<file path="config.mk">
export PLATFORM = asap7
export DESIGN_NAME = sc_fir_seq
export DESIGN_NICKNAME = d
export VERILOG_FILES = /design/src/rtl/sc_fir_pkg.sv /design/src/rtl/sc_vdc_cnt.sv /design/src/rtl/sc_fir_seq.sv
export SDC_FILE = /design/constraint.sdc
export NUM_CORES = 1
export LEC_CHECK = 0
export BUFFER_PORTS_ARGS = -buffer_cell BUFx2_ASAP7_75t_R
export CORE_UTILIZATION = 25
export CORNER = WC
export CTS_BUF_LIST = BUFx4_ASAP7_75t_R BUFx8_ASAP7_75t_R BUFx16f_ASAP7_75t_R
export DETAILED_ROUTE_END_ITERATION = 6
export PLACE_DENSITY = 0.48
export SKIP_CTS_REPAIR_TIMING = 1
export SYNTH_ARGS = -nofsm -noshare
export SYNTH_HDL_FRONTEND = slang
export SYNTH_SLANG_ARGS = --single-unit
</file>
<file path="constraint.sdc">
# times in ps, capacitances in fF
create_clock -name clock -period 540 [get_ports clock]
set_clock_uncertainty 10 [all_clocks]
set_input_delay 27 -clock clock [delete_from_list [all_inputs] [get_ports clock]]
set_output_delay 27 -clock clock [all_outputs]
set_load 0.5 [all_outputs]
</file>
<file path="src/rtl/sc_fir_pkg.sv">
// rtl/sc_fir_pkg.sv - shared state enum and default sizes for the stochastic FIR sequencer
package sc_fir_pkg;

  localparam int SC_N       = 12;
  localparam int SC_LENGTH  = 19;
  localparam int SC_LEN_IDX = 5;

  typedef enum logic [1:0] {
    IDLE = 2'd0,
    RUN  = 2'd1,
    DONE = 2'd2
  } state_t;

endpackage

</file>
<file path="src/rtl/sc_vdc_cnt.sv">
// rtl/sc_vdc_cnt.sv - window counter with forward and bit-reversed (van der Corput) outputs
module sc_vdc_cnt
  import sc_fir_pkg::*;
#(
  parameter int N = SC_N
) (
  input  logic         clock,
  input  logic         reset_n,
  input  logic         i_clr,
  input  logic         i_en,
  output logic [N-1:0] o_cnt,
  output logic [N-1:0] o_cnt_rev
);

  logic [N-1:0] r_cnt;
  logic [N-1:0] w_rev;

  always_ff @(posedge clock) begin
    if (!reset_n) begin
      r_cnt <= '0;
    end else if (i_clr) begin
      r_cnt <= '0;
    end else if (i_en) begin
      r_cnt <= r_cnt + 1'b1;
    end
  end

  always_comb begin
    w_rev = '0;
    for (int i = 0; i < N; i++) begin
      w_rev[i] = r_cnt[N-1-i];
    end
  end

  assign o_cnt     = r_cnt;
  assign o_cnt_rev = w_rev;

endmodule

</file>
<file path="src/rtl/sc_fir_seq.sv">
// rtl/sc_fir_seq.sv - stochastic FIR window sequencer; optional abort input under SC_FIR_SEQ_ABORT_EN
module sc_fir_seq
  import sc_fir_pkg::*;
#(
  parameter int N       = SC_N,
  parameter int LENGTH  = SC_LENGTH,
  parameter int LEN_IDX = SC_LEN_IDX
) (
  input  logic               clock,
  input  logic               reset_n,
`ifdef SC_FIR_SEQ_ABORT_EN
  input  logic               abort,
`endif
  input  logic               in_valid,
  output logic               in_ready,
  input  logic [N-1:0]       in_sample,
  output logic [N-1:0]       rng_re,
  output logic [LEN_IDX-1:0] tap_sel,
  output logic [N-1:0]       tap_sample,
  output logic               run,
  input  logic               sc_bit,
  output logic               out_valid,
  input  logic               out_ready,
  output logic [N:0]         out_count
);

  localparam logic [LEN_IDX-1:0] TAP_LAST = LEN_IDX'(LENGTH - 1);

  state_t             r_state;
  state_t             w_next;
  logic [N-1:0]       r_d [0:LENGTH-1];
  logic [LEN_IDX-1:0] r_tap;
  logic [N:0]         r_acc;
  logic [N:0]         r_out_count;
  logic [N-1:0]       w_cnt;
  logic [N-1:0]       w_cnt_rev;
  logic               w_accept;
  logic               w_last;
  logic               w_abort;
  logic               w_run;

  assign w_run    = (r_state == RUN);
  assign w_accept = (r_state == IDLE) && in_valid;
  assign w_last   = w_run && (w_cnt == '1);

`ifdef SC_FIR_SEQ_ABORT_EN
  assign w_abort = abort && (r_state != IDLE);
`else
  assign w_abort = 1'b0;
`endif

  sc_vdc_cnt #(.N(N)) u_cnt (
    .clock     (clock),
    .reset_n   (reset_n),
    .i_clr     (w_accept),
    .i_en      (w_run),
    .o_cnt     (w_cnt),
    .o_cnt_rev (w_cnt_rev)
  );

  always_comb begin
    w_next = r_state;
    case (r_state)
      IDLE:    if (w_accept) w_next = RUN;
      RUN:     if (w_last) w_next = DONE;
      DONE:    if (out_ready) w_next = IDLE;
      default: w_next = IDLE;
    endcase
    if (w_abort) w_next = IDLE;
  end

  always_ff @(posedge clock) begin
    if (!reset_n) r_state <= IDLE;
    else          r_state <= w_next;
  end

  // Abort leaves the delay line untouched; only an accepted sample shifts it.
  always_ff @(posedge clock) begin
    if (!reset_n) begin
      for (int k = 0; k < LENGTH; k++) r_d[k] <= '0;
    end else if (w_accept) begin
      r_d[0] <= in_sample;
      for (int k = 1; k < LENGTH; k++) r_d[k] <= r_d[k-1];
    end
  end

  always_ff @(posedge clock) begin
    if (!reset_n) begin
      r_tap <= '0;
      r_acc <= '0;
    end else if (w_accept || w_abort) begin
      r_tap <= '0;
      r_acc <= '0;
    end else if (w_run) begin
      r_tap <= (r_tap == TAP_LAST) ? '0 : r_tap + 1'b1;
      r_acc <= r_acc + (N+1)'(sc_bit);
    end
  end

  // The last bit of the window is folded in here rather than waiting a cycle for r_acc.
  always_ff @(posedge clock) begin
    if (!reset_n) begin
      r_out_count <= '0;
    end else if (w_last && !w_abort) begin
      r_out_count <= r_acc + (N+1)'(sc_bit);
    end
  end

  assign in_ready   = (r_state == IDLE);
  assign run        = w_run;
  assign out_valid  = (r_state == DONE);
  assign out_count  = r_out_count;
  assign rng_re     = w_run ? w_cnt_rev : '0;
  assign tap_sel    = w_run ? r_tap : '0;
  assign tap_sample = r_d[tap_sel];

endmodule

</file>
==> run metrics, run 1 <==
status=finished with violations; failing checks=negative setup slack; crit share post-route=113.4%; fill cell count=about 3200; Syn Area/Cell=0.1482 um2; post-synthesis simple-gate area fraction=roughly 14%; nets=~1400; Slew headroom=between 15 and 20%; critical-path cell list=BUFx12f -> BUFx4f -> OR4x1 -> OAI21x1 -> AO21x1 -> AND3x1 -> AO211x2 -> BUFx2; core area=around 720 um2; Std-Cell Rows=99; end of the worst hold path=r_d[0][0]; Yosys cell types=33; final setup vio count=12; final hold viol count=0; Reg2Reg Capture Point=r_d[0][11]; Fin Hold WS=~2.5 ps; post-layout min period=612.3 ps; Reg clk slew, reported paths=23 ps; drt wl/cell=approximately 2.8 um; Sink Count=between 200 and 300; die width=28.90 um; Die H=28.90 um; TritonCTS clock tree=done; IO Count=62; # DRC=0; Worst Max-Slew Pin Slew=270.9 ps; DR pass1 iterations=4; via/cell ratio=7.859; root buffer cell=BUFx8; R2R Path Start=r_state[1]; asr flop ratio synth=0%; largest family of logic cells by synthesized area=compound AO/OA/AOI/OAI gates; Pleak=about 2.8 uW; XOR/XNOR share of the synthesized area=~1.5%; Yosys Warn Count=14; n_diodes=0; Iter 0 DRT Violations=around 320; Placed Cells=1477; buffers added on ports=61; post-layout util=29.08%; H-tree levels=1; Hold Crit Class=in2reg; GPL Wtd Cong=roughly 0.54; fin cells=about 1600; estimated wirelength of the detail-placed design=approximately 2700 um; Num CTS Buffers=18; commonest non-fill, non-tap cell in the layout=DFFHQNx1; Worst-Skew Late Latency=125 ps; post-synth net total=roughly 1200; Crit Path Class=reg2out; Initial Util=roughly 25%; Register Area=approximately 80 um2; #FFs+latches synth=273; largest net degree at the start of global routing=approximately 70; Critical Path Fanout Max=16; CP startpoint=r_tap[0]; crit path capture type=output pin; RSZ-0062 raised after global routing=true; ANT nets after route=0; Adder-Cell Fraction of Synth Area=0%; Routed WL=4496 um; overall routing resource usage=5.969%; area of the multi-input gates=roughly 90 um2; CTS Buffer Depth=3; max-slew violations=0; Fmax=around 1600 MHz; mapped cell area=180.9 um2; predominant post-synthesis flop cell=DFFHQNx1; post-synthesis sequential area ratio=between 40 and 50%; share of layout cells above drive strength 1=~32%; full die area=roughly 830 um2; flop2flop setup slack=between 30 and 40 ps; Gate Count Post-Synth=approximately 1200; Pwr Density=4651 nW/um2; first-pass GRT wire length=approximately 6400 um; total number of vias=roughly 13000; CP Data Arrival Time=575 ps; vias in the first global route=10870; CP Launch Type=register; total congestion overflow=0; most frequent cells in the layout=DFFHQNx1, OAI22x1, BUFx2; Register-to-Register Path Depth=7; final worst slack=-72.31 ps; Hold Crit Depth=5; power consumption=970.1 uW; Layout area overhead=15.33%; complex-gate fraction of the synthesized area=about a third; Worst Path Required=between 500 and 600 ps; Max VDD drop=~0.0022 V; HP Start=in_sample[0]; max cap viols=0; CP max stage cell=DFFHQNx3; Slowest Stage Delay on Critical Path=118 ps
-- cells by family (layout without fill, tap and decap cells) --
family	Yosys count	in the layout
compound gates	472	472
flops	273	273
buf+inv	185	313
simple gates	273	273
xor+xnor	17	17
-- worst max-delay path by stage --
stage	to	slack (ps)
CTS	tap_sample[6]	-124
global placement	tap_sample[6]	16
floorplan	r_acc[12]	18
finish	tap_sample[5]	-72
global route	tap_sample[4]	-82
detailed placement	tap_sample[6]	14
-- power breakdown --
part	internal (uW)	total, uW	switching [uW]
Sequential	477	481	3.32
Clock	204	374	170
Combinational	48.6	116	65.1
-- metrics by stage --
step / cell area, um2 / setup WS (ps) / setup TNS [ps]
2_1_floorplan: 180.9 / 18.30 / 0
3_3_place_gp: 190.7 / 15.97 / 0
3_5_place_dp: 190.7 / 13.87 / 0
4_1_cts: 197.8 / -123.8 / -1307
5_1_grt: 208.6 / -82.32 / -909.7
6_report: 208.6 / -72.31 / -736.6
-- cell usage after synthesis, types with 5 or more instances --
| master | n | area [um2] |
|---|---|---|
| DFFHQNx1 | 273 | 79.61 |
| OAI22x1 | 216 | 31.49 |
| BUFx2 | 121 | 8.821 |
| INVx1 | 61 | 2.668 |
| AO21x1 | 60 | 5.249 |
| AND3x1 | 48 | 4.199 |
| OAI21x1 | 47 | 5.482 |
| NOR2x1 | 44 | 3.849 |
| AND2x2 | 41 | 3.587 |
| OA21x2 | 41 | 4.184 |
| NAND2x1 | 38 | 3.324 |
| AO22x1 | 36 | 4.724 |
| OR3x1 | 33 | 2.887 |
| OR2x2 | 30 | 2.624 |
| OR4x1 | 29 | 2.960 |
| AO32x1 | 27 | 3.149 |
| AO211x2 | 12 | 2.799 |
| AO221x1 | 12 | 1.750 |
| AO222x2 | 12 | 2.100 |
| XOR2x2 | 12 | 1.925 |
| XNOR2x2 | 5 | 0.8019 |
-- final cells by class --
| cell class | instances | area share [%] |
|---|---|---|
| timing repair inverter | 1 | 0.06990 |
| timing repair buffer | 219 | 10.37 |
| tap | 248 | 3.467 |
| multi-input combinational | 762 | 43.09 |
| clock buffer | 26 | 3.194 |
| clock inverter | 6 | 0.2097 |
| sequential | 273 | 38.20 |
| inverter | 61 | 1.391 |
-- routing by layer --
metal	track usage [%]	vias to the layer above	wire length, um
M1	-	4738	-
M2	15.34	7255	2041
M3	11.50	483	2087
M4	1.458	67	286
M5	0.7892	0	81
M6	0	0	0
M7	0	-	0
-- sequential cells by signal, indices dropped and copies added, names as in the netlist --
name and flops:
r_acc 13, out_count 13, r_state 2, u_cnt.o_cnt 12
r_d 228, r_tap 5
-- critical path: cells and delay by family (launching register included) --
| kind | cells | cell delay (ps) |
|---|---|---|
| AO/OA/AOI/OAI | 3 | 93 |
| buffers and inverters | 3 | 119 |
| flip-flops | 1 | 118 |
| AND/OR/NAND/NOR | 2 | 114 |
Note: power is estimated with default switching activity, not from simulation.
==> run 2: changes to the inputs <==
--- a/config.mk
+++ b/config.mk
@@ -14,4 +14,6 @@
 export SKIP_CTS_REPAIR_TIMING = 1
 export SYNTH_ARGS = -nofsm -noshare
 export SYNTH_HDL_FRONTEND = slang
+export SYNTH_HIERARCHICAL = 1
+export SYNTH_MINIMUM_KEEP_SIZE = 0
 export SYNTH_SLANG_ARGS = --single-unit
==> run metrics, run 2 <==
max-slew violations=0; Yosys Warn Count=46; TNS Setup=-1069 ps; M4 wire length=~180 um; CP startpoint=r_tap[0]; Fmax=between 1500 and 2000 MHz; buffers added on ports=61; Biggest register=r_d; most frequent cells in the layout=DFFHQNx1, OAI22x1, BUFx2; Yosys cell types=34; ranking of synthesized cells by area=DFFHQNx1, OAI22x1, BUFx2; Slew headroom=about 45%; RSZ-0062 raised after global routing=true; final worst slack=-95.42 ps; Critical Path Fanout Max=just over 40; core area=about 700 um2; failing checks=negative setup slack; # DRC=0; CP Launch Type=register; vias in the first global route=10230; cell type with the largest total area after synthesis=DFFHQNx1; via/cell ratio=about 7.6; post-layout min period=about 640 ps; R2R Path Start=r_state[0]; Worst Max-Slew Pin Slew=176.8 ps; final hold viol count=0; full die area=between 800 and 900 um2; final setup vio count=12; GPL Wtd Cong=roughly 0.53; Iter 0 DRT Violations=242; Routed WL=3953 um; Layout area overhead=11.64%; Worst Path Required=503 ps; asr flop ratio synth=0%; Die H=between 20 and 30 um; share of layout cells above drive strength 1=between 30% and 40%; H-tree levels=1; Gate Count Post-Synth=1209; Pwr Density=4726 nW/um2; root buffer cell=BUFx8; Sink Count=273; top-area cell type share of the netlist area=roughly 45%; ANT nets after route=0; status=finished with violations; DR pass1 iterations=4; Placed Cells=1449; nets=1300; TritonCTS clock tree=done; predominant post-synthesis flop cell=DFFHQNx1; die width=~29 um; Hold Crit Class=in2reg; Reg clk slew, reported paths=~23 ps; max cap viols=0; Worst-Skew Late Latency=around 120 ps; crit path capture type=output pin; Initial Util=roughly a quarter; Std-Cell Rows=slightly below 100; fin cells=between 1500 and 2000; largest net degree at the start of global routing=between 60 and 70; total congestion overflow=0; first-pass GRT wire length=5911 um; Fin Hold WS=slightly below 5 ps; commonest non-fill, non-tap cell in the layout=DFFHQNx1; routed length on M2=around 1800 um; HP Start=in_sample[11]; Crit Path Class=reg2out; overall routing resource usage=~5.6%; Syn Area/Cell=about 0.15 um2; Num CTS Buffers=18; post-synth net total=1226; crit share post-route=117.7%; post-synthesis sequential area ratio=about 45%; estimated wirelength of the detail-placed design=2525 um; synth cell count leaders=DFFHQNx1, OAI22x1, BUFx2; M3 WL post-DR=between 1500 and 2000 um; power consumption=between 900 and 1000 uW; n_diodes=0; #FFs+latches synth=273; Max VDD drop=0.002113 V; IO Count=62; drt wl/cell=roughly 2.6 um; mapped cell area=177.0 um2; Pleak=2.572 uW; total number of vias=11710; flop2flop setup slack=approximately 15 ps; most numerous cell in the Yosys netlist=DFFHQNx1; Largest register FFs=228; pre-CTS setup slack=12.77 ps; CTS Buffer Depth=3; CP Data Arrival Time=about 600 ps
[run 2: cell types whose count changed in the layout (fill, tap and decap cells not counted), moves of 15 or more]
cell / change
AO32x1: -22
OAI21x1: -30
OR3x1: +34
AND2x2: +22
OR4x1: -15
OA21x2: +25
OA211x2: +44
OR2x2: -23
NOR2x1: -15
[run 2: report_power, final]
group / total [uW] / leakage [uW] / internal (uW) / switching [uW]
logic: 79.0 / 1.74 / 30.0 / 47.3
clock network: 375 / 0.148 / 202 / 172
registers: 480 / 0.688 / 476 / 3.52
total: 934 / 2.57 / 708 / 223
[run 2: area by class of cell]
class	count	area (um2)
clock buffers	25	6.561
clock inverters	7	0.7582
fillers	3019	505.4
inverters	70	3.178
multi-input cells	730	83.97
flip-flops and latches	273	79.64
well taps	246	7.173
repair buffers	190	16.34
[run 2: per-stage QoR]
step | utilization (%) | instance area, um2
after floorplan | - | 177.0
after global placement | 26.35 | 185.3
after detailed placement | 26.35 | 185.3
after CTS | 27.39 | 192.6
after global routing | 28.11 | 197.6
final | 28.11 | 197.6
[run 2: worst paths after layout]
check,end,depth (start not counted)
worst max-delay path,tap_sample[2],8
worst min-delay path,r_d[0][11],5
worst max register to register,u_cnt/o_cnt[8],8
worst min register to register,r_d[4][5],1
[run 2: kinds of logic (layout without fill, tap and decap cells)]
family          after synthesis  after routing  share of synthesized area [%]
xor+xnor                     12             12                          1.087
buf+inv                     206            292                          7.627
flops                       273            273                          44.97
simple gates                266            266                          13.96
compound gates              452            452                          32.35
[run 2: worst max-delay path: stages, from the launching register on]
cell,delay [ps]
DFFHQNx2,110
BUFx6f,58
AND2x2,54
AO21x1,33
OR3x1,44
OA211x2,57
AOI21x1,19
AO221x1,48
BUFx2,32
[run 2: metal layers]
layer | GRT usage [%] | part of all wire (%)
M2 | 13.95 | 44
M3 | 11.18 | 49
M4 | 0.7652 | 4.5
M5 | 1.074 | 1.9
M6 | 0 | 0
M7 | 0 | 0
